===== src/rtl/hyp_pkg.sv =====
`default_nettype none
// ============================================================================
//  Module   : hyp_pkg
//  Brief    : Shared types and helpers for the logistic-regression hypothesis
//             engine: FSM state encoding, width helpers, z saturation.
//  Revision : 1.0 - initial release
// ============================================================================
package hyp_pkg;

    // Engine phases: wait for a sample, multiply-accumulate, activate, present.
    typedef enum logic [1:0] {
        IDLE = 2'd0,
        MAC  = 2'd1,
        ACT  = 2'd2,
        OUT  = 2'd3
    } hyp_state_e;

    // Ceiling log2; clog2(1) = 0.
    function automatic int clog2(input int v);
        int r;
        r = 0;
        for (int i = 0; i < 31; i++) begin
            if ((1 << i) < v) r = i + 1;
        end
        return r;
    endfunction

    // Accumulator width: N full-width signed products can never overflow it.
    function automatic int accw(input int dw, input int n);
        return 2 * dw + clog2(n);
    endfunction

    // Clamp a shifted accumulator to the signed dw-bit range.
    function automatic longint sat_clip(input longint v, input int dw);
        longint hi;
        longint lo;
        hi = (longint'(1) << (dw - 1)) - 1;
        lo = -(longint'(1) << (dw - 1));
        if (v > hi) return hi;
        if (v < lo) return lo;
        return v;
    endfunction

    // High when sat_clip would change the value.
    function automatic logic sat_flag(input longint v, input int dw);
        longint hi;
        longint lo;
        hi = (longint'(1) << (dw - 1)) - 1;
        lo = -(longint'(1) << (dw - 1));
        return (v > hi) || (v < lo);
    endfunction

endpackage
`default_nettype wire


===== src/rtl/sigmoid_lut_param.sv =====
`default_nettype none
// ============================================================================
//  Module   : sigmoid_lut_param
//  Brief    : Registered sigmoid lookup. z is signed with ZFRAC fractional
//             bits; h is unsigned Q0.DW, rounded and clipped to 2^DW-1.
//             Table contents are computed at elaboration.
//  Revision : 1.0 - initial release
// ============================================================================
module sigmoid_lut_param #(
    parameter int DW    = 8,
    parameter int ZFRAC = 4
) (
    input  logic                 clk,
    input  logic                 reset,
    input  logic                 enable,
    input  logic signed [DW-1:0] z,
    output logic        [DW-1:0] h
);

    // exp(v) by halving the argument into [-0.5, 0.5], a Taylor series,
    // then squaring back up.
    function automatic real exp_approx(input real v);
        real r;
        real term;
        real sum;
        int  k;
        r = v;
        k = 0;
        for (int i = 0; i < 16; i++) begin
            if (r > 0.5 || r < -0.5) begin
                r = r / 2.0;
                k = k + 1;
            end
        end
        sum  = 1.0;
        term = 1.0;
        for (int j = 1; j < 20; j++) begin
            term = term * r / real'(j);
            sum  = sum + term;
        end
        for (int i = 0; i < 16; i++) begin
            if (i < k) sum = sum * sum;
        end
        return sum;
    endfunction

    // Rounded sigmoid for one signed z code, clipped so 1.0 maps to all-ones.
    function automatic int lut_entry(input int zv);
        real v;
        real s;
        int  q;
        v = real'(zv) / real'(2 ** ZFRAC);
        s = 1.0 / (1.0 + exp_approx(-v));
        q = $rtoi(s * real'(2 ** DW) + 0.5);
        if (q > 2 ** DW - 1) q = 2 ** DW - 1;
        return q;
    endfunction

    logic [DW-1:0] w_lut [2**DW];
    logic [DW-1:0] w_idx;
    logic [DW-1:0] r_h;

    // Table is indexed by the two's-complement bit pattern of z.
    for (genvar i = 0; i < 2 ** DW; i++) begin : g_lut
        localparam int c_zv  = (i >= 2 ** (DW - 1)) ? i - 2 ** DW : i;
        localparam int c_val = lut_entry(c_zv);
        assign w_lut[i] = DW'(c_val);
    end

    assign w_idx = z;

    // Registered table read; holds while enable is low.
    always_ff @(posedge clk) begin
        if (reset) begin
            r_h <= '0;
        end else if (enable) begin
            r_h <= w_lut[w_idx];
        end
    end

    assign h = r_h;

endmodule
`default_nettype wire


===== src/rtl/hypothesis_engine.sv =====
`default_nettype none
// ============================================================================
//  Module   : hypothesis_engine
//  Brief    : h = sigmoid(x . teta) for one N-element sample per transaction.
//             LANES signed products per cycle are accumulated over N/LANES
//             cycles, shifted, saturated to DW bits and looked up.
//  Revision : 1.0 - initial release
// ============================================================================
module hypothesis_engine
    import hyp_pkg::*;
#(
    parameter int DW     = 8,
    parameter int N      = 8,
    parameter int LANES  = 2,
    parameter int ZSHIFT = 8,
    parameter int ZFRAC  = 4
) (
    input  logic              clk,
    input  logic              reset,
    input  logic              enable,
    input  logic              in_valid,
    output logic              in_ready,
    input  logic [N*DW-1:0]   x,
    input  logic [N*DW-1:0]   teta,
    output logic              out_valid,
    input  logic              out_ready,
    output logic [DW-1:0]     h,
    output logic              z_sat
);

    localparam int c_accw  = accw(DW, N);
    localparam int c_steps = N / LANES;
    localparam int c_cntw  = (c_steps > 1) ? clog2(c_steps) : 1;
    localparam logic [c_cntw-1:0] c_last = c_cntw'(c_steps - 1);

    hyp_state_e                 r_state;
    logic [N*DW-1:0]            r_x;
    logic [N*DW-1:0]            r_teta;
    logic signed [c_accw-1:0]   r_acc;
    logic [c_cntw-1:0]          r_cnt;
    logic                       r_zsat;

    logic signed [2*DW-1:0]     w_prod [LANES];
    logic signed [c_accw-1:0]   w_lane_sum;
    logic signed [c_accw-1:0]   w_zt;
    logic signed [DW-1:0]       w_z;
    logic                       w_sat;
    logic                       w_lut_en;

    // The operand registers shift down by one lane group per MAC cycle, so
    // the lowest LANES elements are always the ones being multiplied.
    for (genvar l = 0; l < LANES; l++) begin : g_lane
        logic signed [2*DW-1:0] w_a;
        logic signed [2*DW-1:0] w_b;
        assign w_a = {{DW{r_x[l*DW+DW-1]}}, r_x[l*DW +: DW]};
        assign w_b = {{DW{r_teta[l*DW+DW-1]}}, r_teta[l*DW +: DW]};
        assign w_prod[l] = w_a * w_b;
    end

    // Sum of this cycle's lane products, sign-extended to accumulator width.
    always_comb begin
        w_lane_sum = '0;
        for (int l = 0; l < LANES; l++) begin
            w_lane_sum = w_lane_sum + c_accw'(w_prod[l]);
        end
    end

    assign w_zt     = r_acc >>> ZSHIFT;
    assign w_z      = DW'(sat_clip(longint'(w_zt), DW));
    assign w_sat    = sat_flag(longint'(w_zt), DW);
    assign w_lut_en = enable && (r_state == ACT);

    // Transaction sequencing and multiply-accumulate; enable low freezes all.
    always_ff @(posedge clk) begin
        if (reset) begin
            r_state <= IDLE;
            r_x     <= '0;
            r_teta  <= '0;
            r_acc   <= '0;
            r_cnt   <= '0;
            r_zsat  <= 1'b0;
        end else if (enable) begin
            case (r_state)
                IDLE: begin
                    if (in_valid) begin
                        r_x     <= x;
                        r_teta  <= teta;
                        r_acc   <= '0;
                        r_cnt   <= '0;
                        r_state <= MAC;
                    end
                end
                MAC: begin
                    r_acc  <= r_acc + w_lane_sum;
                    r_x    <= r_x >> (LANES * DW);
                    r_teta <= r_teta >> (LANES * DW);
                    r_cnt  <= r_cnt + 1'b1;
                    if (r_cnt == c_last) r_state <= ACT;
                end
                ACT: begin
                    r_zsat  <= w_sat;
                    r_state <= OUT;
                end
                OUT: begin
                    if (out_ready) r_state <= IDLE;
                end
                default: r_state <= IDLE;
            endcase
        end
    end

    sigmoid_lut_param #(
        .DW    (DW),
        .ZFRAC (ZFRAC)
    ) u_lut (
        .clk    (clk),
        .reset  (reset),
        .enable (w_lut_en),
        .z      (w_z),
        .h      (h)
    );

    assign in_ready  = (r_state == IDLE) && enable;
    assign out_valid = (r_state == OUT);
    assign z_sat     = r_zsat;

endmodule
`default_nettype wire


===== config.mk =====
export PLATFORM = asap7
export DESIGN_NAME = hypothesis_engine
export DESIGN_NICKNAME = d
export VERILOG_FILES = /design/src/rtl/hyp_pkg.sv /design/src/rtl/sigmoid_lut_param.sv /design/src/rtl/hypothesis_engine.sv
export SDC_FILE = /design/constraint.sdc
export NUM_CORES = 1
export LEC_CHECK = 0
export ABC_AREA = 1
export ABC_CLOCK_PERIOD_IN_PS = 1085
export BUFFER_PORTS_ARGS = -buffer_cell BUFx2_ASAP7_75t_R
export CAP_MARGIN = 25
export CELL_PAD_IN_SITES_DETAIL_PLACEMENT = 1
export CELL_PAD_IN_SITES_GLOBAL_PLACEMENT = 1
export CORE_MARGIN = 1
export CORE_UTILIZATION = 48
export CORNER = TC
export DETAILED_ROUTE_END_ITERATION = 8
export PLACE_DENSITY = 0.84
export REMOVE_ABC_BUFFERS = 1
export SLEW_MARGIN = 5
export SYNTH_ARGS = -nofsm -noshare
export SYNTH_HDL_FRONTEND = slang
export SYNTH_HIERARCHICAL = 1
export SYNTH_MINIMUM_KEEP_SIZE = 0
export SYNTH_SLANG_ARGS = --single-unit

===== constraint.sdc =====
# times in ps, capacitances in fF
create_clock -name clk -period 1085 [get_ports clk]
set_input_delay 108.5 -clock clk [delete_from_list [all_inputs] [get_ports clk]]
set_output_delay 108.5 -clock clk [all_outputs]
set_load 10 [all_outputs]

==> results.py, run 1 <==
metrics = {
    "outcome": {
        "status": "complete, no violations",
    },
    "timing": {
        "skew_ps": 30.01,
        "slew_headroom": 0.1946,
        "fin_hold_ws_ps": 49.39,
        "rsz0062_at_grt": "false",
        "setup-tns-final_ps": 0,
        "setup_viol": 0,
        "fin_crit_sh": 0.8102,
        "tightest_slew_ps": 257.7,
        "fmax_ghz": 1.138,
        "fin_crit_ps": 879.1,
        "maxSlewViolCount": 0,
        "hold_violations": 0,
        "setup_slack_ps": 205.9,
    },
    "floorplanning": {
        "die_y_microns": 23.72,
        "chipWidth_microns": 23.72,
        "io-pin-count": 144,
        "die-area_sq_um": 562.7,
        "start_util": 0.4842,
        "core-area_sq_um": 467.7,
        "rows": 80,
    },
    "power_and_ir_drop": {
        "p_clk_frac": 0.214,
        "power_leakage_uw": 0.2083,
        "powerDensity_mw_per_mm2": 4349,
        "pwr-share-seq": 0.211,
        "ir_drop_uv": 2398,
        "p_sw_uw": 471.4,
        "power.internal_uw": 567.8,
        "power_frac_comb": 0.574,
        "p_sw_frac": 0.4535,
        "total_power_uw": 1039,
    },
    "worst_hold_path": {
        "hp-start": "teta[62]",
        "holdPathEnd": "r_teta[62]",
        "worstHoldPathType": "in2reg",
        "hold_depth": 3,
    },
    "drt": {
        "antenna_left": 0,
        "drt_iter0_drc": 341,
        "wl_per_cell_microns": 2.258,
        "via_count": 15650,
        "dr.pass1.iters": 4,
        "drc": 0,
        "vias_per_cell": 7.194,
        "routed_wirelength_microns": 4912,
    },
    "synth": {
        "synthXorXnorAreaFrac": 0.08157,
        "yosys.area_share.simple": 0.2016,
        "synth_top_area_frac": 0.2060,
        "synth-seq-cells": 160,
        "synth_comb_area_leader": "compound AO/OA/AOI/OAI gates",
        "yosysMostFrequentCell": "INVx1",
        "synthAdderAreaFrac": 0.1303,
        "synthCells": 1964,
        "synth_area_leaders": "DFFHQNx1 21%, FAx1 13%, NOR2x1 7.8%",
        "seq_area_frac_synth": 0.2060,
        "synth_async_sr_flop_share": 0,
        "avgSynthCellArea_sq_um": 0.1153,
        "ys_warn_count": 33,
        "yosys.area.top_type": "DFFHQNx1",
        "synth_compound_area_frac": 0.2616,
        "netlist_area_sq_um": 226.5,
        "ys_types": 46,
        "ys.flop_type": "DFFHQNx1",
        "synth_common_cells": "332 x INVx1, 201 x NOR2x1, 166 x AO21x1",
    },
    "clocking": {
        "cts_tree": "built",
        "cts-hold-fix-buffers": 0,
        "root_buffer": "BUFx8",
        "numCtsBuffers": 17,
        "htree_levels": 4,
        "clkLatencyLatePin_ps": 100,
        "ctsResizeCount": 0,
        "cts_setup_buffers": 0,
        "path_clk_slew_ps": 15,
        "cts_buffer_depth": 2,
        "clock-sinks": 160,
    },
    "global_route": {
        "grt_max_degree": 86,
        "grt_most_used_layer": "M3",
        "grt_util_m3": 0.2400,
        "overflow": 0,
        "m2_usage": 0.2262,
        "grt_util_m4": 0.03420,
        "grt_pass1_wl_microns": 7894,
        "grt_pass1_vias": 15810,
        "grt_use_total": 0.1092,
    },
    "critical_path": {
        "max_stage_delay_ps": 122,
        "crit_chain": "INVx1 > AND2x2 > INVx1 > NAND2x1 > XNOR2x2 > FAx1 > XOR2x2 > FAx1 > INVx1 > FAx1 > INVx1 > FAx1 > XOR2x2 > AND2x2 > AND2x2 > AOI221x1 > AND3x1 > OR3x1 > AOI21x1",
        "r2r_slack_ps": 206,
        "reg2reg_depth": 19,
        "crit_path_end_kind": "register",
        "startpoint_type": "register",
        "cp_data_required_time_ps": 1141,
        "crit-reg2reg-launch": "r_teta[9]",
        "crit_path_top_delay_cell": "FAx1",
        "timing.rr.end": "r_acc[16]",
        "cp_max_fo": 8,
        "worst-setup-path-type": "reg2reg",
        "cp.arrival_ps": 935,
    },
    "placed_design": {
        "place_ws_ps": 219.4,
        "dpl.hpwl_microns": 3895,
        "place_inst": 2143,
        "port_buffers": 143,
        "gp_congestion": 0.5878,
    },
    "cells_and_area": {
        "area_growth_pct": 5.530,
        "layout.nets": 2279,
        "fin_cells": 2175,
        "drive_gt1_frac": 0.2943,
        "diodes": 0,
    },
    "flow_run": {
        "maxCapViolCount": 0,
    },
}
## cell families (layout without fill, tap and decap cells)
| logic type | Yosys count | in the layout |
|---|---|---|
| xor+xnor | 115 | 115 |
| compound gates | 564 | 564 |
| simple gates | 503 | 503 |
| flops | 160 | 160 |
| fa+ha+maj | 146 | 146 |
| buf+inv | 476 | 527 |
## worst max-delay path, delay by kind of cell, from the launching register on
family / cells / cell delay (ps)
DFF: 1 / 83
adders and majority gates: 4 / 274
and+or+nand+nor: 6 / 181
AOI/OAI and AO/OA: 2 / 35
xor gates and xnor gates: 3 / 172
buffers and inverters: 4 / 91
## worst max-delay path by stage
| stage | startpoint | slack [ps] | end |
|---|---|---|---|
| after floorplan | r_state[1] | 152 | r_teta[16] |
| after CTS | r_teta[9] | 208 | r_acc[18] |
| after detailed placement | r_teta[9] | 219 | r_acc[18] |
| after global placement | r_teta[9] | 236 | r_acc[18] |
| final | r_teta[9] | 206 | r_acc[16] |
| after global routing | r_teta[9] | 164 | r_acc[16] |
## area by class of cell
type | count | area [sq um]
Fill cell | 3327 | 228.7
Inverter | 346 | 15.53
Multi-Input combinational cell | 1328 | 152.9
Clock inverter | 7 | 0.9185
Tap cell | 160 | 4.666
Sequential cell | 160 | 46.66
Timing Repair Buffer | 151 | 11.42
Clock buffer | 23 | 6.911
## metrics by stage
step,instance area (sq um),utilization
6_report,239.0,0.5110
5_1_grt,239.0,0.5110
4_1_cts,238.7,0.5103
3_5_place_dp,230.9,0.4936
3_3_place_gp,230.9,0.4936
2_1_floorplan,215.0,-
## placed cells by master (no fill, tap or decap), types with 3 or more instances in the layout
cell type    n
OA211x2      3
INVx4        4
BUFx6f       3
NAND2x1    149
INVx2       11
BUFx16f     16
OR3x1       12
INVx1      329
AO32x1      44
NOR2x2       5
INVx6        3
OR2x2        8
NAND3x1      9
XOR2x2      96
NAND2x2      6
AOI211x1     5
AO21x1     166
AOI21x1    129
BUFx3        4
AND3x1      16
AO22x1       4
NOR2x1     201
XNOR2x2     17
BUFx10       4
AND2x2      88
BUFx2      143
OAI21x1     45
DFFHQNx1   160
OA21x2     162
FAx1       142
INVx3        4
MAJx2        4
## state kept, by name, summed over array words and instances (netlist names)
register,cells
r_teta,64
r_x,64
r_acc,19
u_lut/h,8
r_cnt,2
r_state,2
z_sat,1
## power by group through the flow
stage / Sequential (uW) / Combinational, uW / Clock (uW)
CTS: 220 / 597 / 224
floorplan: 222 / 534 / 0
global route: 221 / 625 / 232
global placement: 224 / 585 / 0
finish: 220 / 597 / 223
detailed placement: 225 / 595 / 0
## per-layer routing
metal | wire length, microns | part of all wire
M4 | 411 | 0.084
M7 | 0 | 0
M5 | 164 | 0.033
M3 | 2621 | 0.53
M6 | 0 | 0
M2 | 1715 | 0.35
(Power assumes the default switching activity.)
==> inputs of run 2 (changes only) <==
--- a/config.mk
+++ b/config.mk
@@ -6,16 +6,16 @@
 export NUM_CORES = 1
 export LEC_CHECK = 0
 export ABC_AREA = 1
-export ABC_CLOCK_PERIOD_IN_PS = 1085
+export ABC_CLOCK_PERIOD_IN_PS = 770
 export BUFFER_PORTS_ARGS = -buffer_cell BUFx2_ASAP7_75t_R
 export CAP_MARGIN = 25
 export CELL_PAD_IN_SITES_DETAIL_PLACEMENT = 1
 export CELL_PAD_IN_SITES_GLOBAL_PLACEMENT = 1
 export CORE_MARGIN = 1
-export CORE_UTILIZATION = 48
+export CORE_UTILIZATION = 43
 export CORNER = TC
 export DETAILED_ROUTE_END_ITERATION = 8
-export PLACE_DENSITY = 0.84
+export PLACE_DENSITY = 0.8
 export REMOVE_ABC_BUFFERS = 1
 export SLEW_MARGIN = 5
 export SYNTH_ARGS = -nofsm -noshare
==> constraint.sdc (replaced) <==
# times in ps, capacitances in fF
create_clock -name clk -period 770 [get_ports clk]
set_input_delay 77 -clock clk [delete_from_list [all_inputs] [get_ports clk]]
set_output_delay 77 -clock clk [all_outputs]
set_load 10 [all_outputs]
==> results.py, run 2 (synthesized netlist as in run 1, its figures left out) <==
metrics = {
    "outcome": {
        "status": "finished with violations",
        "violations": "setup timing",
    },
    "worst_hold_path": {
        "hold_depth": 3,
        "worstHoldPathType": "in2reg",
    },
    "drt": {
        "drt_iter0_drc": 341,
        "dr.pass1.iters": 4,
        "routed_wirelength_microns": 5023,
        "wl_per_cell_microns": 2.201,
        "antenna_left": 0,
        "via_count": 15990,
        "drc": 0,
        "vias_per_cell": 7.007,
    },
    "timing": {
        "tightest_slew_ps": 229.9,
        "fmax_ghz": 1.288,
        "setup_viol": 1,
        "fin_crit_sh": 1.009,
        "maxSlewViolCount": 0,
        "fin_crit_ps": 776.7,
        "rsz0062_at_grt": "true",
        "setup_slack_ps": -6.683,
        "hold_violations": 0,
        "setup-tns-final_ps": -6.683,
        "slew_headroom": 0.2817,
        "fin_hold_ws_ps": 27.65,
        "skew_ps": 10.69,
    },
    "power_and_ir_drop": {
        "ir_drop_uv": 2306,
        "p_sw_frac": 0.4487,
        "p_clk_frac": 0.206,
        "power_leakage_uw": 0.2261,
        "pwr-share-seq": 0.196,
        "total_power_uw": 1531,
        "powerDensity_mw_per_mm2": 6132,
        "p_sw_uw": 686.9,
        "power_frac_comb": 0.598,
        "power.internal_uw": 843.7,
    },
    "cells_and_area": {
        "area_growth_pct": 10.22,
        "diodes": 0,
        "layout.nets": 2376,
        "final_util": 0.4807,
        "layout_commonest_cell": "INVx1",
        "top_regs": "r_teta (64), r_x (64), r_acc (19)",
        "layout_common_cells": "323 x INVx1, 200 x NOR2x1, 165 x AO21x1",
        "drive_gt1_frac": 0.3354,
    },
    "floorplanning": {
        "core-area_sq_um": 519.3,
        "io-pin-count": 144,
        "die_y_microns": 24.95,
        "start_util": 0.4361,
        "chipWidth_microns": 24.95,
        "die-area_sq_um": 622.5,
        "rows": 84,
    },
    "critical_path": {
        "crit_path_end_kind": "register",
        "reg2reg_depth": 24,
        "worst-setup-path-type": "reg2reg",
        "cp.arrival_ps": 854,
        "cp_max_fo": 4,
        "cp_data_required_time_ps": 847,
        "startpoint_type": "register",
    },
    "flow_run": {
        "maxCapViolCount": 0,
    },
    "global_route": {
        "grt_max_degree": 97,
        "grt_pass1_wl_microns": 8003,
        "grt_use_total": 0.1006,
        "grt_pass1_vias": 16070,
        "overflow": 0,
    },
    "clocking": {
        "htree_levels": 4,
        "root_buffer": "BUFx8",
        "path_clk_slew_ps": 15,
        "numCtsBuffers": 17,
        "clock-sinks": 160,
        "cts_buffer_depth": 2,
        "cts_tree": "built",
        "clkLatencyLatePin_ps": 86,
    },
    "placed_design": {
        "dpl.hpwl_microns": 4042,
        "port_buffers": 143,
        "gp_congestion": 0.5842,
    },
}
[run 2: critical path, cell delays in order (launching register included)]
cell      delay [ps]
DFFHQNx1          69
NOR2x1            22
AO21x1            28
OA21x2            20
XOR2x2            28
XOR2x2            38
AND3x2            32
NOR2x1            14
FAx1              55
INVx1             26
FAx1              50
INVx1             22
FAx1              59
FAx1              32
INVx1             21
FAx1              38
FAx1              35
OR3x1             39
NAND2x1           20
INVx2             15
OAI21x1           23
AOI21x1           13
OA21x2            23
AO21x1            21
AND2x2            20
[run 2: routing by layer]
layer,track usage,part of all wire,wire length (microns)
M7,0,0,0
M6,0,0,0
M5,0.02389,0.031,155
M4,0.02966,0.069,349
M3,0.2254,0.54,2729
M2,0.2062,0.36,1788
[run 2: metrics by stage]
step | setup slack (ps) | instance area (sq um) | std cells
3_5_place_dp | -27.36 | 237.9 | 2225
3_3_place_gp | -12.43 | 237.9 | 2225
5_1_grt | -30.36 | 249.6 | 2282
4_1_cts | -2.424 | 248.0 | 2269
6_report | -6.683 | 249.6 | 2282
2_1_floorplan | -162.9 | 215.0 | 1834
[run 2: power groups by stage]
stage	clock network (uW)	logic (uW)	registers, uW
floorplan	0	752	312
global placement	0	872	307
detailed placement	0	888	308
CTS	320	900	301
global route	327	956	302
finish	315	915	301
[run 2: area by class of cell]
| cell class | instances | area [sq um] |
|---|---|---|
| clock buffer | 23 | 6.780 |
| sequential | 160 | 46.74 |
| multi-input combinational | 1328 | 153.3 |
| tap | 168 | 4.899 |
| fill | 3528 | 269.7 |
| inverter | 346 | 15.62 |
| clock inverter | 9 | 1.779 |
| timing repair buffer | 248 | 20.47 |
[run 2: timing repair]
| action | 4_1_cts | 5_1_grt |
|---|---|---|
| setup endpoints to repair | 9 | 9 |
| hold buffers | 0 | 0 |
| setup buffers | 12 | 13 |
| pin swaps | 48 | 39 |
| gates cloned | 0 | 0 |
| gates resized for setup | 11 | 14 |
[run 2: path summary, 6_finish.rpt]
| path | start | end | slack, ps |
|---|---|---|---|
| hold / removal | teta[61] | r_teta[61] | 28 |
| hold reg to reg | r_x[44] | r_x[44] | 52 |
| setup reg to reg | r_teta[3] | r_acc[13] | -7 |
| setup / recovery | r_teta[3] | r_acc[13] | -7 |
==> inputs of run 3 (changes only) <==
--- a/config.mk
+++ b/config.mk
@@ -5,17 +5,16 @@
 export SDC_FILE = /design/constraint.sdc
 export NUM_CORES = 1
 export LEC_CHECK = 0
-export ABC_AREA = 1
 export ABC_CLOCK_PERIOD_IN_PS = 770
 export BUFFER_PORTS_ARGS = -buffer_cell BUFx2_ASAP7_75t_R
 export CAP_MARGIN = 25
 export CELL_PAD_IN_SITES_DETAIL_PLACEMENT = 1
 export CELL_PAD_IN_SITES_GLOBAL_PLACEMENT = 1
 export CORE_MARGIN = 1
-export CORE_UTILIZATION = 43
+export CORE_UTILIZATION = 44
 export CORNER = TC
 export DETAILED_ROUTE_END_ITERATION = 8
-export PLACE_DENSITY = 0.8
+export PLACE_DENSITY = 0.81
 export REMOVE_ABC_BUFFERS = 1
 export SLEW_MARGIN = 5
 export SYNTH_ARGS = -nofsm -noshare
==> results.py, run 3 <==
metrics = {
    "outcome": {
        "status": "finished with violations",
        "violations": "setup timing",
    },
    "global_route": {
        "grt_use_total": 0.1046,
        "grt_pass1_vias": 15820,
        "grt_max_degree": 103,
        "overflow": 0,
        "grt_pass1_wl_microns": 7919,
    },
    "drt": {
        "drc": 0,
        "routed_wirelength_microns": 5028,
        "wl_per_cell_microns": 2.328,
        "vias_per_cell": 7.328,
        "via_count": 15830,
        "antenna_left": 0,
        "drt_iter0_drc": 375,
        "dr.pass1.iters": 4,
    },
    "clocking": {
        "root_buffer": "BUFx8",
        "numCtsBuffers": 17,
        "path_clk_slew_ps": 15,
        "cts_buffer_depth": 2,
        "clock-sinks": 160,
        "cts_tree": "built",
        "cts-hold-fix-buffers": 0,
        "htree_levels": 4,
        "clkLatencyLatePin_ps": 85,
    },
    "critical_path": {
        "critPathBufInv": 4,
        "crit_path_top_delay_cell": "FAx1",
        "crit_path_end_kind": "register",
        "cp_max_fo": 4,
        "crit_chain": "BUFx3 > OA21x2 > OR2x2 > FAx1 > AND3x1 > FAx1 > INVx1 > FAx1 > INVx1 > FAx1 > FAx1 > INVx1 > FAx1 > FAx1 > MAJx2 > OA211x2 > OR4x1 > AO22x1 > OA211x2 > MAJx2 > MAJx2 > XNOR2x1 > OAI22x1",
        "critical_path.top_delay_family": "adder cells",
        "cp.arrival_ps": 946,
        "crit_top_cell": "FAx1",
        "max_stage_delay_ps": 70,
        "startpoint_type": "register",
        "worst-setup-path-type": "reg2reg",
        "cp_data_required_time_ps": 832,
    },
    "floorplanning": {
        "chipWidth_microns": 24.20,
        "die_y_microns": 24.20,
        "start_util": 0.4478,
        "core-area_sq_um": 484.2,
        "rows": 81,
        "io-pin-count": 144,
        "die-area_sq_um": 585.6,
    },
    "synth": {
        "seq_area_frac_synth": 0.2152,
        "synth_common_cells": "268 x INVx1, 160 x DFFHQNx1, 142 x FAx1",
        "synth_top_area_frac": 0.2152,
        "ys.flop_type": "DFFHQNx1",
        "netlist_area_sq_um": 216.8,
        "yosysMostFrequentCell": "INVx1",
        "yosys.area.top_type": "DFFHQNx1",
        "ys_types": 43,
        "ys_warn_count": 33,
        "synth_area_leaders": "DFFHQNx1 22%, FAx1 13%, AOI211x1 8.0%",
        "synth-seq-cells": 160,
        "avgSynthCellArea_sq_um": 0.1241,
        "synthCells": 1747,
        "synth_async_sr_flop_share": 0,
    },
    "power_and_ir_drop": {
        "power.internal_uw": 918.2,
        "ir_drop_uv": 2553,
        "pwr-share-seq": 0.191,
        "powerDensity_mw_per_mm2": 6077,
        "p_sw_uw": 610.7,
        "power_frac_comb": 0.593,
        "p_sw_frac": 0.3994,
        "p_clk_frac": 0.216,
        "power_leakage_uw": 0.2345,
        "total_power_uw": 1529,
    },
    "timing": {
        "maxSlewViolCount": 0,
        "hold_violations": 0,
        "setup_slack_ps": -113.1,
        "tightest_slew_ps": 310.3,
        "fin_crit_sh": 1.147,
        "fin_crit_ps": 883.1,
        "setup_viol": 10,
        "skew_ps": 9.748,
        "slew_headroom": 0.03020,
        "fmax_ghz": 1.132,
        "rsz0062_at_grt": "true",
    },
    "cells_and_area": {
        "top_regs": "r_teta (64), r_x (64), r_acc (19)",
        "final_util": 0.5197,
        "diodes": 0,
        "fin_area_sq_um": 251.7,
        "fillers": 3240,
        "drive_gt1_frac": 0.4254,
        "layout_commonest_cell": "INVx1",
        "layout.nets": 2260,
        "layout_common_cells": "265 x INVx1, 186 x BUFx3, 158 x DFFHQNx1",
        "area_growth_pct": 16.06,
    },
    "placed_design": {
        "dpl.hpwl_microns": 3737,
        "placed_area_sq_um": 238.6,
        "gp_congestion": 0.5855,
        "port_buffers": 143,
    },
    "flow_run": {
        "maxCapViolCount": 0,
    },
    "worst_hold_path": {
        "worstHoldPathType": "in2reg",
    },
}
==> run 3: per-layer routing <==
metal  routed length [microns]  share of wire  vias up  global-route usage
M6                           0              0        0                   0
M4                         394          0.078      109             0.02760
M2                        1836           0.37     9044              0.2310
M1                           -              -     5940                   -
M7                           0              0        -                   0
M5                         127          0.025        0             0.02307
M3                        2669           0.53      735              0.2250
==> run 3: worst paths after layout <==
check | slack (ps) | end | depth (start not counted) | from
hold reg to reg | 57 | r_teta[31] | 1 | r_teta[31]
hold / removal | 31 | r_state[1] | 3 | out_ready
setup / recovery | -113 | r_acc[17] | 23 | r_teta[0]
setup reg to reg | -113 | r_acc[17] | 23 | r_teta[0]
==> run 3: worst min-delay path, cell delays in order <==
cell and delay, ps:
BUFx2 15, AND3x1 24, AOI211x1 11
==> run 3: final cells by class <==
cell class                      instances  area, sq um  share of cell area
Multi-Input combinational cell       1174        147.3              0.5854
Sequential cell                       160        46.69              0.1855
Clock buffer                           21        6.692             0.02659
Tap cell                              162        4.724             0.01877
Inverter                              273        12.12             0.04815
Timing Repair Buffer                  359        31.33              0.1245
Clock inverter                         11        2.785             0.01107
==> run 3: repair_timing <==
item,4_1_cts,5_1_grt
pin swaps,57,28
setup buffers,17,18
resized for setup,7,7
setup endpoints to repair,10,10
==> run 3: power groups by stage <==
stage               clock, uW  combinational [uW]  sequential [uW]
global route              343                 945              293
detailed placement          0                 880              299
global placement            0                 866              299
CTS                       334                 896              292
finish                    330                 907              292
floorplan                   0                 695              309
==> run 3: cells by family after synthesis <==
family	Yosys count	synth area share
compound gates	412	0.2442
xor+xnor	123	0.09118
fa+ha+maj	172	0.1520
buf+inv	413	0.1065
flops	160	0.2152
simple gates	467	0.1910
==> run 3: through the flow <==
stage / TNS (ps) / setup slack, ps / hold slack (ps) / cells
3_3_place_gp: -397.2 / -93.93 / 57.02 / 2093
5_1_grt: -943.8 / -148.3 / 25.41 / 2160
4_1_cts: -395.2 / -91.83 / 23.08 / 2143
6_report: -600.8 / -113.1 / 31.49 / 2160
2_1_floorplan: -12647 / -272.5 / 54.80 / 1607
3_5_place_dp: -573.1 / -111.1 / 57.06 / 2095
